**src/rtl/hazard_ctrl_pkg.sv**
```systemverilog
// rtl/hazard_ctrl_pkg.sv - shared state encoding and timing constants for hazard_ctrl
package hazard_ctrl_pkg;

    typedef enum logic [0:0] {
        HZ_RUN     = 1'b0,
        HZ_MEMWAIT = 1'b1
    } hz_state_e;

    localparam int         MD_W     = 6;
    localparam logic [5:0] MULT_CYC = 6'd4;
    localparam logic [5:0] DIV_CYC  = 6'd32;
    localparam logic [7:0] MEM_TMO  = 8'd255;

    function automatic logic [MD_W-1:0] md_length(input logic is_div);
        return is_div ? DIV_CYC : MULT_CYC;
    endfunction

endpackage

```
**src/rtl/hazard_ctrl_md_timer.sv**
```systemverilog
// rtl/hazard_ctrl_md_timer.sv - HI/LO occupancy counter for multiply/divide
module hazard_ctrl_md_timer
    import hazard_ctrl_pkg::*;
(
    input  logic            clk,
    input  logic            reset,
    input  logic            load,
    input  logic [MD_W-1:0] length,
    output logic            busy
);

    logic [MD_W-1:0] md_cnt;

    // The issue cycle is the first occupied cycle, so length-1 cycles remain after it.
    always_ff @(posedge clk or posedge reset) begin
        if (reset) begin
            md_cnt <= '0;
        end else if (load) begin
            md_cnt <= length - 6'd1;
        end else if (md_cnt != '0) begin
            md_cnt <= md_cnt - 6'd1;
        end
    end

    assign busy = (md_cnt != '0);

endmodule

```
**src/rtl/hazard_ctrl.sv**
```systemverilog
// rtl/hazard_ctrl.sv - pipeline hazard controller: freeze, flush, load-use and HI/LO interlocks
module hazard_ctrl
    import hazard_ctrl_pkg::*;
(
    input  logic        clk,
    input  logic        reset,
    input  logic [4:0]  ID_rs_addr,
    input  logic [4:0]  ID_rt_addr,
    input  logic        ID_uses_rt,
    input  logic        ID_md_start,
    input  logic        ID_md_is_div,
    input  logic        ID_reads_hilo,
    input  logic        EX_memread,
    input  logic [4:0]  EX_rd_addr,
    input  logic        EX_branch_taken,
    input  logic        MEM_req,
    input  logic        MEM_ack,
    output logic        PC_write,
    output logic        IFID_write,
    output logic        IDEX_bubble,
    output logic        IFID_flush,
    output logic        pipe_freeze,
    output logic        md_busy,
    output logic        mem_timeout,
    output logic [15:0] stall_cnt
);

    hz_state_e       state, state_next;
    logic [7:0]      wait_cnt;
    logic            freeze, flush, load_use, hilo_stall, md_accept;
    logic [MD_W-1:0] md_len;

    assign freeze     = MEM_req & ~MEM_ack;
    assign flush      = ~freeze & EX_branch_taken;
    assign load_use   = EX_memread & (EX_rd_addr != 5'd0) &
                        ((EX_rd_addr == ID_rs_addr) | (ID_uses_rt & (EX_rd_addr == ID_rt_addr)));
    assign hilo_stall = md_busy & (ID_md_start | ID_reads_hilo);
    assign md_accept  = ID_md_start & ~freeze & ~flush & ~load_use & ~hilo_stall;
    assign md_len     = md_length(ID_md_is_div);

    hazard_ctrl_md_timer md_timer (
        .clk    (clk),
        .reset  (reset),
        .load   (md_accept),
        .length (md_len),
        .busy   (md_busy)
    );

    always_comb begin
        state_next  = state;
        PC_write    = 1'b1;
        IFID_write  = 1'b1;
        IDEX_bubble = 1'b0;
        IFID_flush  = 1'b0;
        pipe_freeze = 1'b0;
        case (state)
            HZ_RUN:     if (freeze)  state_next = HZ_MEMWAIT;
            HZ_MEMWAIT: if (MEM_ack) state_next = HZ_RUN;
        endcase
        if (freeze) begin
            pipe_freeze = 1'b1;
            PC_write    = 1'b0;
            IFID_write  = 1'b0;
        end else if (EX_branch_taken) begin
            IFID_flush  = 1'b1;
            IDEX_bubble = 1'b1;
        end else if (load_use || hilo_stall) begin
            PC_write    = 1'b0;
            IFID_write  = 1'b0;
            IDEX_bubble = 1'b1;
        end
    end

    // mem_timeout is set on the same edge that wait_cnt reaches MEM_TMO.
    always_ff @(posedge clk or posedge reset) begin
        if (reset) begin
            state       <= HZ_RUN;
            wait_cnt    <= '0;
            mem_timeout <= 1'b0;
            stall_cnt   <= '0;
        end else begin
            state <= state_next;
            if (state == HZ_RUN) begin
                if (freeze) wait_cnt <= '0;
            end else if (wait_cnt != MEM_TMO) begin
                wait_cnt <= wait_cnt + 8'd1;
            end
            if ((state == HZ_MEMWAIT) && (wait_cnt == MEM_TMO - 8'd1)) mem_timeout <= 1'b1;
            if (!PC_write && (stall_cnt != 16'hFFFF)) stall_cnt <= stall_cnt + 16'd1;
        end
    end

endmodule

```
**config.mk**
```make
export PLATFORM = asap7
export DESIGN_NAME = hazard_ctrl
export DESIGN_NICKNAME = d
export VERILOG_FILES = /design/src/rtl/hazard_ctrl_pkg.sv /design/src/rtl/hazard_ctrl_md_timer.sv /design/src/rtl/hazard_ctrl.sv
export SDC_FILE = /design/constraint.sdc
export NUM_CORES = 1
export LEC_CHECK = 0
export BUFFER_PORTS_ARGS = -buffer_cell BUFx2_ASAP7_75t_R
export CORE_AREA = 1 1 7.7 10.5
export CORNER = TC
export CTS_CLUSTER_SIZE = 12
export DETAILED_ROUTE_END_ITERATION = 8
export DIE_AREA = 0 0 8.7 11.5
export GPL_TIMING_DRIVEN = 0
export PLACE_DENSITY = 0.7
export SLEW_MARGIN = 20
export SYNTH_ARGS = -nofsm -noshare
export SYNTH_HDL_FRONTEND = slang
export SYNTH_SLANG_ARGS = --single-unit
```
**constraint.sdc**
```tcl
# times in ps, capacitances in fF
create_clock -name clk -period 490 [get_ports clk]
set_input_delay 98 -clock clk [delete_from_list [all_inputs] [get_ports clk]]
set_output_delay 98 -clock clk [all_outputs]
set_load 3 [all_outputs]
```
**asap7_excerpts/config.mk**
```make
# Excerpt of asap7/config.mk
# The design's config.mk overrides what is set with ?=.
export DONT_USE_CELLS          = *x1p*_ASAP7* *xp*_ASAP7*
export DONT_USE_CELLS          += SDF* ICG*
export MIN_ROUTING_LAYER       ?= M2
export MIN_CLK_ROUTING_LAYER   ?= M4
export MAX_ROUTING_LAYER       ?= M7
```
**asap7_excerpts/tech.lef**
```lef
# Excerpt of asap7/lef/asap7_tech_1x_201209.lef
LAYER M2
  TYPE ROUTING ;
  DIRECTION HORIZONTAL ;
  WIDTH 0.018 ;
  PITCH 0.045 0.036 ;
END M2
LAYER M3
  TYPE ROUTING ;
  DIRECTION VERTICAL ;
  PITCH 0.036 ;
  WIDTH 0.018 ;
END M3
LAYER M4
  TYPE ROUTING ;
  DIRECTION HORIZONTAL ;
  PITCH 0.048 ;
  WIDTH 0.024 ;
END M4
LAYER M5
  TYPE ROUTING ;
  DIRECTION VERTICAL ;
  PITCH 0.048 ;
  WIDTH 0.024 ;
END M5
LAYER M6
  TYPE ROUTING ;
  DIRECTION HORIZONTAL ;
  PITCH 0.064 ;
  WIDTH 0.032 ;
END M6
LAYER M7
  TYPE ROUTING ;
  DIRECTION VERTICAL ;
  PITCH 0.064 ;
  WIDTH 0.032 ;
  TYPE ROUTING ;
  DIRECTION VERTICAL ;
END M7
# Excerpt of asap7/lef/asap7sc7p5t_28_R_1x_220121a.lef
SITE asap7sc7p5t
  CLASS CORE ;
  SIZE 0.054 BY 0.270 ;
END asap7sc7p5t
```
**asap7_excerpts/setRC.tcl**
```tcl
# Excerpt of asap7/setRC.tcl
# kohm/um and fF/um, for estimates until the routed wires are extracted.
set_layer_rc -layer M2 -resistance 4.62311E-02 -capacitance 1.84542E-01
set_layer_rc -layer M3 -resistance 3.63251E-02 -capacitance 1.53955E-01
set_layer_rc -layer M4 -resistance 2.03083E-02 -capacitance 1.89434E-01
set_layer_rc -layer M5 -resistance 1.93005E-02 -capacitance 1.71593E-01
set_layer_rc -layer M6 -resistance 1.18619E-02 -capacitance 1.76146E-01
set_layer_rc -layer M7 -resistance 1.25311E-02 -capacitance 1.47030E-01
set_wire_rc -signal -resistance 3.23151E-02 -capacitance 1.73323E-01
set_wire_rc -clock -resistance 5.13971E-02 -capacitance 1.44549E-01
```
**asap7_excerpts/cells.lib**
```liberty
/* Excerpt of the cell library that the flow read, with its values unchanged. It holds, for a
   selection of cell families, the type with the most total area after synthesis (run 1). Some cells
   of the worst setup path after layout (run 1) are included. Some of that path's arcs have their
   delay table, in full. Of an arc's conditions, only those that set its delay on the path are kept.
   All files have the units and conditions of the first. Everything else is left out. */
/* asap7/lib/NLDM/asap7sc7p5t_AO_RVT_TT_nldm_211120.lib.gz */
library (asap7sc7p5t_AO_RVT_TT_nldm_211120) {
  delay_model : table_lookup;
  capacitive_load_unit (1,ff);
  leakage_power_unit : "1pW";
  time_unit : "1ps";
  voltage_unit : "1V";
  nom_temperature : 25;
  nom_voltage : 0.7;
  operating_conditions (PVT_0P7V_25C) {
    process : 1;
    temperature : 25;
    voltage : 0.7;
  }
  lu_table_template (delay_template_7x7_x1) {
    variable_1 : input_net_transition;
    variable_2 : total_output_net_capacitance;
  }
  cell (AOI221x1_ASAP7_75t_R) {
    area : 0.20412;
    pin (Y) {
      direction : output;
      function : "(!A1 * !B1 * !C) + (!A1 * !B2 * !C) + (!A2 * !B1 * !C) + (!A2 * !B2 * !C)";
      timing () {
        related_pin : "A2";
        timing_sense : negative_unate;
        timing_type : combinational;
        when : "(A1 * B1 * !B2 * !C)";
        cell_rise (delay_template_7x7_x1) {
          index_1 ("5, 10, 20, 40, 80, 160, 320");
          index_2 ("0.72, 1.44, 2.88, 5.76, 11.52, 23.04, 46.08");
          values ( \
            "14.4664, 18.6713, 27.0234, 43.6717, 76.925, 143.402, 276.367", \
            "15.8554, 20.0742, 28.4322, 45.0903, 78.338, 144.818, 277.778", \
            "18.1658, 22.3926, 30.7628, 47.4459, 80.6962, 147.182, 280.154", \
            "21.5307, 26.2308, 34.9643, 51.6449, 84.9077, 151.416, 284.294", \
            "25.999, 31.4012, 41.4202, 59.3548, 92.7598, 158.997, 292.161", \
            "31.3393, 38.4292, 50.3569, 71.3296, 108, 174.951, 308.018", \
            "37.1367, 46.3431, 62.2556, 88.0229, 130.137, 204.63, 339.43" \
          );
        }
      }
    }
    pin (A1) {
      direction : input;
      capacitance : 0.882277;
      rise_capacitance : 0.86557;
      fall_capacitance : 0.882277;
    }
    pin (A2) {
      direction : input;
      capacitance : 0.835462;
      rise_capacitance : 0.826787;
      fall_capacitance : 0.835462;
    }
    pin (B1) {
      direction : input;
      capacitance : 0.88196;
      rise_capacitance : 0.869518;
      fall_capacitance : 0.88196;
    }
    pin (B2) {
      direction : input;
      capacitance : 0.841105;
      rise_capacitance : 0.8349;
      fall_capacitance : 0.841105;
    }
    pin (C) {
      direction : input;
      capacitance : 0.869254;
      rise_capacitance : 0.869254;
      fall_capacitance : 0.868518;
    }
  }
}
/* asap7/lib/NLDM/asap7sc7p5t_INVBUF_RVT_TT_nldm_220122.lib.gz */
library (asap7sc7p5t_INVBUF_RVT_TT_nldm_211120) {
  lu_table_template (delay_template_7x7_x1) {
    variable_1 : input_net_transition;
    variable_2 : total_output_net_capacitance;
  }
  cell (BUFx6f_ASAP7_75t_R) {
    area : 0.1458;
    pin (Y) {
      direction : output;
      function : "A";
      timing () {
        related_pin : "A";
        timing_sense : positive_unate;
        timing_type : combinational;
        cell_rise (delay_template_7x7_x1) {
          index_1 ("5, 10, 20, 40, 80, 160, 320");
          index_2 ("2.88, 5.76, 11.52, 23.04, 46.08, 92.16, 184.32");
          values ( \
            "14.6889, 17.1104, 21.3629, 29.3102, 44.8283, 75.684, 137.297", \
            "16.4199, 18.8364, 23.095, 31.0416, 46.5694, 77.4367, 139.047", \
            "19.7255, 22.1322, 26.3731, 34.3126, 49.7557, 80.5637, 142.182", \
            "24.7103, 27.1907, 31.4782, 39.4574, 54.9336, 85.8037, 147.427", \
            "31.5073, 34.1041, 38.4662, 46.4557, 61.9693, 92.7839, 154.335", \
            "40.4254, 43.3018, 47.886, 55.9021, 71.342, 102.21, 164.215", \
            "51.7087, 55.0676, 60.1395, 68.4044, 83.7605, 114.497, 176.085" \
          );
        }
      }
    }
    pin (A) {
      direction : input;
      capacitance : 1.20287;
      rise_capacitance : 1.20169;
      fall_capacitance : 1.20287;
    }
  }
  cell (INVx1_ASAP7_75t_R) {
    area : 0.04374;
    leakage_power () {
      value : 51.1588;
    }
    pin (Y) {
      direction : output;
      function : "!A";
    }
    pin (A) {
      direction : input;
      capacitance : 0.619928;
      rise_capacitance : 0.619928;
      fall_capacitance : 0.619647;
    }
  }
}
/* asap7/lib/NLDM/asap7sc7p5t_SEQ_RVT_TT_nldm_220123.lib */
library (asap7sc7p5t_SEQ_RVT_TT_nldm_220123) {
  cell (DFFASRHQNx1_ASAP7_75t_R) {
    area : 0.37908;
    leakage_power () {
      value : 288.555;
    }
    pin (QN) {
      direction : output;
      function : "IQN";
    }
    pin (CLK) {
      direction : input;
      capacitance : 0.462899;
      rise_capacitance : 0.462899;
      fall_capacitance : 0.461096;
    }
    pin (D) {
      direction : input;
      capacitance : 0.561679;
      rise_capacitance : 0.561679;
      fall_capacitance : 0.558755;
    }
    pin (RESETN) {
      direction : input;
      capacitance : 0.73979;
      rise_capacitance : 0.73979;
      fall_capacitance : 0.737324;
    }
    pin (SETN) {
      direction : input;
      capacitance : 1.07945;
      rise_capacitance : 1.07724;
      fall_capacitance : 1.07945;
    }
    ff (IQN,IQNN) {
      clear : "!SETN";
      clocked_on : "CLK";
      next_state : "!D";
      preset : "!RESETN";
    }
  }
}
/* asap7/lib/NLDM/asap7sc7p5t_SIMPLE_RVT_TT_nldm_211120.lib.gz */
library (asap7sc7p5t_SIMPLE_RVT_TT_nldm_211120) {
  cell (OR4x1_ASAP7_75t_R) {
    area : 0.10206;
    leakage_power () {
      value : 88.8269;
    }
    pin (Y) {
      direction : output;
      function : "(A) + (B) + (C) + (D)";
    }
    pin (A) {
      direction : input;
      capacitance : 0.596175;
      rise_capacitance : 0.596175;
      fall_capacitance : 0.592498;
    }
    pin (B) {
      direction : input;
      capacitance : 0.551855;
      rise_capacitance : 0.541074;
      fall_capacitance : 0.551855;
    }
    pin (C) {
      direction : input;
      capacitance : 0.547777;
      rise_capacitance : 0.537029;
      fall_capacitance : 0.547777;
    }
    pin (D) {
      direction : input;
      capacitance : 0.567232;
      rise_capacitance : 0.554792;
      fall_capacitance : 0.567232;
    }
  }
  cell (XNOR2x2_ASAP7_75t_R) {
    area : 0.16038;
    leakage_power () {
      value : 236.537;
    }
    pin (Y) {
      direction : output;
      function : "(A * B) + (!A * !B)";
    }
    pin (A) {
      direction : input;
      capacitance : 0.972655;
      rise_capacitance : 0.968393;
      fall_capacitance : 0.972655;
    }
    pin (B) {
      direction : input;
      capacitance : 0.940348;
      rise_capacitance : 0.940348;
      fall_capacitance : 0.83577;
    }
  }
}
```
==> Yosys cells after proc, flatten, opt, wreduce, memory -nomap -nowiden <==
Cells that the tools add are included.
{ "op_classes": {"addsub": 4, "n_eq_ne": 6, "muxes": 17, "bitwise_logic": 18, "reduce_logical": 9} }
{ "ops": {"columns": ["op", "count"], "rows": [
  ["$mux 8", 3],
  ["$mux 6", 3],
  ["$add 16x1->16 const B", 1],
  ["$ne 16x16->1 const B", 1],
  ["$sub 6x1->6 const B", 2],
  ["$and 1x1->1", 10],
  ["$eq 5x5->1", 2],
  ["$mux 1", 10],
  ["$add 8x1->8 const B", 1],
  ["$eq 8x8->1 const B", 1],
  ["$ne 8x8->1 const B", 1],
  ["$not 1->1", 6],
  ["$reduce_bool 6->1", 1],
  ["$reduce_bool 5->1", 1],
  ["$reduce_bool 2->1", 2],
  ["$logic_and 1x1->1", 2],
  ["$ne 2x1->1 const B", 1],
  ["$or 1x1->1", 2],
  ["$pmux 1 s2", 1],
  ["$reduce_and 2->1", 1],
  ["$logic_not 1->1", 1],
  ["$logic_or 1x1->1", 1]
]} }
{ "totals": {"reg_bits": 32, "word_cells": 59} }

==> Depth between registers and ports, before layout <==
Gate-level depths: netlist (run 1).
{ "depth": {"ltp_word": 10, "mapped_depth": 8, "ltp_nobuf": 7} }

==> Modules after synthesis <==
From an unflattened synthesis (run 1), not the netlist that was laid out.
{ "unflattened": {"cells_unflattened": 200, "hier_area_um2": 29.175} }
{ "modules_own_cells": {"columns": ["mod", "instances", "cells_each", "area_per_inst_um2", "seq_area_each_um2"], "rows": [
  ["hazard_ctrl", 1, 158, 22.978, 9.856],
  ["hazard_ctrl_md_timer", 1, 42, 6.196, 2.274]
]} }

==> Worst setup path after synthesis (run 1) <==
OpenSTA, ideal clock, no wires.
{ "synth_path": {"kind": "register -> output", "start": "register md_timer.md_cnt[1]", "end": "output PC_write", "arrival_ps": 301.9, "required_ps": 392.0, "setup_slack_ps": 90.1, "path_stages_with_launch": 8, "cell_sequence": "DFFASRHQNx1 > AND4x1 > AND3x1 > INVx2 > OA21x2 > AOI221x1 > BUFx6f > BUFx2"} }
{ "synth_between": {"elab_chain_cells": 6} }
{ "synth_lines": {"columns": ["element", "line", "source"], "rows": [
  ["start: declaration", "hazard_ctrl_md_timer.sv:12", "logic [MD_W-1:0] md_cnt;"],
  ["start signal: assignment", "hazard_ctrl_md_timer.sv:19", "md_cnt <= length - 6'd1;"],
  ["start signal: assignment", "hazard_ctrl_md_timer.sv:21", "md_cnt <= md_cnt - 6'd1;"],
  ["$reduce_bool 6->1", "hazard_ctrl_md_timer.sv:25", "assign busy = (md_cnt != '0);"],
  ["via md_busy", "hazard_ctrl.sv:23", "output logic md_busy,"],
  ["$and 1x1->1", "hazard_ctrl.sv:37", "assign hilo_stall = md_busy & (ID_md_start | ID_reads_hilo);"],
  ["$logic_or 1x1->1", "hazard_ctrl.sv:67", "end else if (load_use || hilo_stall) begin"],
  ["$mux 1 (3 in series)", null, null],
  ["end: declaration", "hazard_ctrl.sv:18", "output logic PC_write,"]
]} }
The timed path passes the listed nets, and every way through them passes these cells.

==> Final worst setup path (run 1) <==
{ "layout_path": {"start": "register md_timer.md_cnt[1]", "end": "output PC_write"} }
{ "layout_between": {"elab_chain_cells": 6} }
{ "layout_lines": {"columns": ["element", "line", "source"], "rows": [
  ["$reduce_bool 6->1", "hazard_ctrl_md_timer.sv:25", null],
  ["$and 1x1->1", "hazard_ctrl.sv:37", null],
  ["$logic_or 1x1->1", "hazard_ctrl.sv:67", null],
  ["$mux 1", "hazard_ctrl.sv:67", null],
  ["$mux 1", "hazard_ctrl.sv:64", "end else if (EX_branch_taken) begin"],
  ["$mux 1", "hazard_ctrl.sv:60", "if (freeze) begin"]
]} }
Every way passes these cells.

==> Use of the excerpt's cells after synthesis (run 1) <==
{ "synth_cell_usage": {"columns": ["cell", "count", "area_um2"], "rows": [
  ["DFFASRHQNx1", 32, 12.131],
  ["XNOR2x2", 18, 2.887],
  ["INVx1", 28, 1.225],
  ["OR4x1", 9, 0.919],
  ["BUFx6f", 2, 0.292],
  ["AOI221x1", 1, 0.204],
  ["other types (26)", 83, 9.360],
  ["total", 173, 27.017]
]} }

==> Cell delays on the worst setup path of the routed design (run 1) <==
Loads are pin plus wire capacitance. Wire resistance can move a delay away from a plain table lookup.
{ "layout_path_start": {"kind": "register -> output", "launch_clock_arrival_ps": 50.9} }
{ "layout_path_arcs": {"columns": ["cell", "pins", "edges", "wire_delay_in_ps", "input_transition_ps", "output_load_fF", "arc_delay_ps"], "rows": [
  ["DFFASRHQNx1", "CLK to QN", "rise to rise", 0.0, 31.9, 3.60, 76.8],
  ["AND4x1", "B to Y", "rise to rise", 0.3, 46.4, 3.54, 50.4],
  ["AND3x1", "C to Y", "rise to rise", 0.5, 40.2, 3.76, 42.8],
  ["INVx2", "A to Y", "rise to fall", 0.2, 40.0, 1.90, 14.0],
  ["OA21x2", "B to Y", "fall to fall", 0.1, 15.9, 2.08, 22.1],
  ["AOI221x1", "A2 to Y", "fall to rise", 0.1, 13.7, 2.50, 27.0],
  ["BUFx6f", "A to Y", "rise to rise", 0.3, 44.2, 8.66, 29.8],
  ["BUFx2", "A to Y", "rise to rise", 0.5, 18.4, 0.56, 19.7],
  ["BUFx2", "A to Y", "rise to rise", 0.0, 7.1, 3.14, 21.6]
]} }
{ "layout_capture": {"arrival_ps": 357.5, "required_ps": 392.0, "setup_slack_ps": 34.5} }

==> results of run 1 <==
[layout by cell type (no fill, tap or decap)]
cell type	n
BUFx2	54
DFFASRHQNx1	32
TIEHIx1	32
INVx1	27
XNOR2x2	18
OR4x1	9
XNOR2x1	9
OA21x2	8
AND2x2	8
OR3x1	7
OR5x1	6
AO21x1	4
OR4x2	4
NOR2x1	4
NAND2x1	4
AND3x1	3
OR2x2	3
AOI21x1	3
OAI22x1	3
AND4x1	2
INVx2	2
BUFx6f	2
XOR2x2	2
OAI21x1	2
AND5x1	1
AOI221x1	1
NOR3x2	1
NAND3x1	1
NOR3x1	1
OA211x2	1
OR3x2	1
AOI211x1	1
BUFx10	1
INVx4	1
INVx3	1
BUFx3	1
[per-layer routing]
metal / track usage (%) / vias up / wire, um
M1: - / 701 / -
M2: 12.0 / 968 / 160
M3: 13.1 / 90 / 250
M4: 3.47 / 18 / 54
M5: 2.42 / 0 / 15
M6: 0 / 0 / 0
M7: 0 / - / 0
[state kept, by name, summed over array words and instances (netlist names)]
name and flops:
wait_cnt 8, md_timer.md_cnt 6, state 1, stall_cnt 16
mem_timeout 1
[repair_timing]
action	in CTS	in global routing
endpoints found under the setup margin	1	0
gates resized for setup	0	0
setup buffers	1	0
[area by class of cell]
class / instances / area, um^2
Sequential cell: 32 / 12.1
Timing Repair Buffer: 48 / 3.51
Tap cell: 68 / 1.98
Inverter: 29 / 1.30
Clock inverter: 2 / 0.160
Fill cell: 346 / 26.4
Tie cell: 32 / 1.40
Multi-Input combinational cell: 107 / 13.1
Buffer: 4 / 0.437
Clock buffer: 6 / 0.569
[path summary, 6_finish.rpt]
check | start | to | slack [ps] | cells after the start
setup / recovery | md_timer.md_cnt[1] | PC_write | 34 | 8
min in group asynchronous | reset | state | 70 | 2
hold / removal | mem_timeout | mem_timeout | 55 | 1
hold reg to reg | mem_timeout | mem_timeout | 55 | 1
max in group asynchronous | reset | md_timer.md_cnt[0] | 380 | 2
setup reg to reg | stall_cnt[0] | stall_cnt[1] | 101 | 7
[metrics by stage]
| step | hold WS (ps) | std cells | instance area [um^2] |
|---|---|---|---|
| floorplan | 53.7 | 204 | 28.4 |
| global placement | 56.7 | 319 | 33.8 |
| detailed placement | 55.7 | 319 | 33.8 |
| CTS | 54.9 | 328 | 34.6 |
| global route | 56.5 | 328 | 34.6 |
| finish | 55.2 | 328 | 34.6 |
[where the power goes]
part	total [mW]	internal (mW)	switching, mW
combinational	0.120	0.0612	0.0586
sequential	0.120	0.0957	0.0239
clock	0.0493	0.0207	0.0286
total	0.289	0.178	0.111
[logic make-up after synthesis]
family | count (synthesis) | share of synthesized area (%)
AND/OR/NAND/NOR | 55 | 20.9
buffers and inverters | 33 | 6.37
flip-flops | 32 | 44.9
XOR/XNOR | 29 | 17.7
AO/OA/AOI/OAI | 23 | 9.93
other | 1 | 0.162
==> flow_summary.json, run 1 <==
{
  "p_total_uw": 289,
  "cp_common_cell": "BUFx2",
  "syn_area_um2": 27.0,
  "critical_path.max_fanout": 11,
  "slew_violations": 0,
  "drt-initial-drc-count": 59,
  "crit_type": "flop to primary output",
  "cp_top_family": "simple AND/OR/NAND/NOR gates",
  "worst_slew_pin_slew_ps": 151,
  "worstPathArrival_ps": 358,
  "htreeDepth": 2,
  "slew_headroom_pct": 52.9,
  "clk_pin_slew_ps": 32,
  "endpoint_kind": "primary output",
  "cts_tree": "done",
  "synth.most_common_cell": "DFFASRHQNx1",
  "clockRootBuffer": "BUFx2",
  "synth.distinct_cells": 32,
  "max_freq_mhz": 2200,
  "grt_pass1_wl_um": 824,
  "synth_area_leaders": "DFFASRHQNx1 (45%), XNOR2x2 (11%), XNOR2x1 (5.8%)",
  "min_path_type": "flop to flop",
  "vias": 1777,
  "crit_required_ps": 392,
  "drt_pre_antenna_iters": 2,
  "ant_nets": 0,
  "gp_congestion": 0.572,
  "status": "finished clean",
  "synth_common_cells": "DFFASRHQNx1 (32), INVx1 (28), XNOR2x2 (18), OR4x1 (9), XNOR2x1 (9)",
  "ys_seq_elements": 32,
  "ys_warn_count": 1,
  "avgSynthCellArea_um2": 0.156,
  "period_minus_slack_ps": 456,
  "seq_area_frac_synth_pct": 44.9,
  "die_width_um": 8.70,
  "area_growth_pct": 28.1,
  "synth_flop_cell": "DFFASRHQNx1",
  "port_buffers": 47,
  "power.leakage_nw": 22.5,
  "fin_nets": 284,
  "path_cells": "AND4x1 -> AND3x1 -> INVx2 -> OA21x2 -> AOI221x1 -> BUFx6f -> BUFx2 -> BUFx2",
  "insertion_delay_ps": 53,
  "finish.utilization_pct": 56.8,
  "grt_start_max_net_pins": 33,
  "clock_tree.buffer_depth": 2,
  "grt-ovfl-total": 0,
  "path_buf_inv": 4,
  "skew_ps": 5.78,
  "drive_gt1_share_pct": 41.5,
  "final.setup.worst_slack_ps": 34.5,
  "die_h_um": 11.5,
  "ir_drop_mv": 1.62,
  "antennaDiodeCount": 0,
  "syn_inst": 173,
  "finalSetupTns_ps": 0,
  "grt_setup_unrepaired": "no",
  "max_cap_violations": 0,
  "rows": 34,
  "numCtsBuffers": 5,
  "dieArea_um2": 100,
  "cts_sinks": 32,
  "core_um2": 61.0,
  "viasPerCell": 5.42,
  "p_per_area_nw_per_um2": 8340,
  "start_util_pct": 44.3,
  "async_reset_ff_share_pct": 100,
  "hpwlAfterDp_um": 380,
  "drc": 0,
  "finalSetupViolCount": 0,
  "cp_slowest_cell": "DFFASRHQNx1",
  "yosysTopAreaCell": "DFFASRHQNx1",
  "io_pins": 48,
  "dp_slack_ps": 33.1,
  "finalHoldViolCount": 0,
  "finalCritPeriodShare_pct": 93.0,
  "cp-start-kind": "flop",
  "cpPeakStageDelay_ps": 77,
  "cts_hold_repair.buffers": 0,
  "grt_util_all_layers_pct": 6.32,
  "synth_top_area_share_pct": 44.9,
  "wl_um": 479,
  "grt_pass1_vias": 1843,
  "wl_per_cell_um": 1.46
}
No activity file was read; power rests on OpenSTA's default activity.
==> run 2: changes to the inputs <==
--- a/config.mk
+++ b/config.mk
@@ -6,14 +6,16 @@
 export NUM_CORES = 1
 export LEC_CHECK = 0
 export BUFFER_PORTS_ARGS = -buffer_cell BUFx2_ASAP7_75t_R
-export CORE_AREA = 1 1 7.7 10.5
+export CORE_AREA = 1 1 8 10.9
 export CORNER = TC
 export CTS_CLUSTER_SIZE = 12
 export DETAILED_ROUTE_END_ITERATION = 8
-export DIE_AREA = 0 0 8.7 11.5
+export DIE_AREA = 0 0 9 11.9
 export GPL_TIMING_DRIVEN = 0
-export PLACE_DENSITY = 0.7
+export PLACE_DENSITY = 0.69
 export SLEW_MARGIN = 20
 export SYNTH_ARGS = -nofsm -noshare
 export SYNTH_HDL_FRONTEND = slang
+export SYNTH_HIERARCHICAL = 1
+export SYNTH_MINIMUM_KEEP_SIZE = 0
 export SYNTH_SLANG_ARGS = --single-unit
==> flow_summary.json, run 2 <==
{
  "start_util_pct": 43.1,
  "viasPerCell": 5.47,
  "ant_nets": 0,
  "combPwrFrac_pct": 44.4,
  "pwr-share-clk_pct": 14.9,
  "power.internal_uw": 181,
  "fillers": 406,
  "cpPeakStageDelay_ps": 84,
  "drc": 0,
  "area_growth_pct": 27.0,
  "worst_slew_pin_slew_ps": 222,
  "dieArea_um2": 107,
  "crit_type": "flop to primary output",
  "grt-ovfl-total": 0,
  "layout_common_cells": "BUFx2 (54), DFFASRHQNx1 (32), TIEHIx1 (32)",
  "core_um2": 67.7,
  "worst_hold_slack_ps": 47.5,
  "hpwlAfterDp_um": 403,
  "wl_per_cell_um": 1.38,
  "grt_setup_unrepaired": "no",
  "synth.most_common_cell": "DFFASRHQNx1",
  "clk_pin_slew_ps": 34,
  "clock_tree.buffer_depth": 2,
  "drive_gt1_share_pct": 38.8,
  "yosysTopAreaCell": "DFFASRHQNx1",
  "cts_hold_repair.buffers": 0,
  "worstPathArrival_ps": 340,
  "ys_seq_elements": 32,
  "grt_pass1_vias": 2042,
  "finalHoldViolCount": 0,
  "async_reset_ff_share_pct": 100,
  "rows": 36,
  "critical_path.max_fanout": 6,
  "syn_inst": 200,
  "min_path_type": "primary input to asynchronous set/reset pin",
  "grt_start_max_net_pins": 27,
  "syn_area_um2": 29.2,
  "reg.largest.list": "stall_cnt: 16 flops, wait_cnt: 8 flops, md_timer/md_cnt: 6 flops",
  "p_sw_uw": 118,
  "die_h_um": 11.9,
  "synth_top_area_share_pct": 41.6,
  "path_cells": "AND4x2 -> NAND3x2 -> OAI21x1 -> OR2x2 -> OA211x2 -> BUFx6f -> BUFx2 -> BUFx2",
  "switching_share_pct": 39.5,
  "io_pins": 48,
  "crit_required_ps": 392,
  "htreeDepth": 2,
  "cp_common_cell": "BUFx2",
  "avgSynthCellArea_um2": 0.146,
  "finalSetupViolCount": 0,
  "skew_ps": 6.02,
  "drt-initial-drc-count": 9,
  "drt_pre_antenna_iters": 3,
  "synth_area_leaders": "DFFASRHQNx1 (42%), XNOR2x2 (6.0%), XOR2x2 (5.5%)",
  "max_cap_violations": 0,
  "slew_violations": 0,
  "die_width_um": 9,
  "p_per_area_nw_per_um2": 8070,
  "grt_util_all_layers_pct": 6.34,
  "fin_nets": 318,
  "finish.utilization_pct": 54.7,
  "regMostFlops": "stall_cnt",
  "final_common_cell": "BUFx2",
  "power.leakage_nw": 23.9,
  "postCtsSetupBuffers": 0,
  "finalSetupTns_ps": 0,
  "synth.distinct_cells": 34,
  "insertion_delay_ps": 55,
  "numCtsBuffers": 5,
  "ctsResizeCount": 0,
  "cts_sinks": 32,
  "antennaDiodeCount": 0,
  "pwr-share-seq_pct": 40.6,
  "cp-start-kind": "flop",
  "slew_headroom_pct": 30.8,
  "port_buffers": 47,
  "largest_reg_flops": 16,
  "cts_tree": "done",
  "status": "finished clean",
  "endpoint_kind": "primary output",
  "synth_common_cells": "DFFASRHQNx1 (32), INVx1 (28), OR3x1 (12), XNOR2x2 (11)",
  "vias": 2001,
  "ys_warn_count": 33,
  "wl_um": 505,
  "max_freq_mhz": 2280,
  "period_minus_slack_ps": 438,
  "synth_flop_cell": "DFFASRHQNx1",
  "gp_congestion": 0.538,
  "cp_slowest_cell": "DFFASRHQNx1",
  "finalCritPeriodShare_pct": 89.4,
  "ir_drop_mv": 1.41,
  "seq_area_frac_synth_pct": 41.6,
  "clockRootBuffer": "BUFx2",
  "grt_pass1_wl_um": 848
}
[run 2: cell types whose count changed after synthesis, sizes merged, moves of 2 or more]
cell,previous run,this run
OAI21,2,8
NAND2,4,9
OR2,3,5
XNOR2,27,16
AND3,3,9
OA211,1,3
XOR2,2,11
AO21,4,7
OAI22,3,0
OR3,8,12
NOR2,4,6
[run 2: critical path, delay by kind of cell (launching register included)]
family,cells,cell delay (ps)
AOI/OAI and AO/OA,2,53
buffers and inverters,3,61
DFF,1,84
and+or+nand+nor,3,87
[run 2: power groups by stage]
stage / Clock (mW) / Sequential, mW / Combinational, mW
after global placement: 0 / 0.124 / 0.132
after floorplan: 0 / 0.121 / 0.109
after CTS: 0.0456 / 0.122 / 0.134
after detailed placement: 0 / 0.124 / 0.133
final: 0.0446 / 0.121 / 0.133
after global routing: 0.0481 / 0.124 / 0.140
[run 2: per-layer routing]
layer	global-route usage [%]	vias to the layer above	share of wire [%]	wire [um]
M1	-	801	-	-
M2	11.7	1064	33	166
M3	13.1	97	49	248
M4	2.61	39	7.5	38
M5	3.78	0	10	52
M6	0	0	0	0
M7	0	-	0	0
[run 2: cells by family after synthesis]
kind of cell | Yosys count | share of synthesized area [%]
simple gates | 71 | 23.8
compound gates | 33 | 12.6
other cells | 3 | 0.450
flops | 32 | 41.6
buf+inv | 34 | 6.40
xor+xnor | 27 | 15.1
[run 2: stage by stage]
step	cell area (um^2)	setup slack (ps)	instances	power (mW)
3_5_place_dp	36.4	77.9	358	0.257
4_1_cts	37.0	48.6	366	0.301
3_3_place_gp	36.4	78.2	358	0.256
2_1_floorplan	30.9	113	239	0.230
5_1_grt	37.0	37.2	366	0.311
6_report	37.0	51.9	366	0.299
[run 2: cell type report]
cell class | count | area (um^2) | area share (%)
Buffer | 5 | 0.554 | 1.50
Clock buffer | 5 | 0.365 | 0.984
Clock inverter | 3 | 0.277 | 0.748
Inverter | 29 | 1.31 | 3.54
Multi-Input combinational cell | 131 | 15.0 | 40.6
Sequential cell | 32 | 12.1 | 32.7
Tap cell | 72 | 2.10 | 5.67
Tie cell | 42 | 1.84 | 4.96
Timing Repair Buffer | 47 | 3.43 | 9.25
[run 2: worst paths after layout]
path | end | from | cells past startpoint | slack [ps]
min in group clk | stall_cnt[15] | stall_cnt[15] | 1 | 58
worst max register to register | md_timer/md_cnt[5] | md_timer/md_cnt[0] | 11 | 125
worst min-delay path | md_timer/md_cnt[0] | reset | 2 | 47
max in group asynchronous | stall_cnt[8] | reset | 2 | 355
worst max-delay path | PC_write | md_timer/md_cnt[0] | 8 | 52
worst min register to register | stall_cnt[15] | stall_cnt[15] | 1 | 58
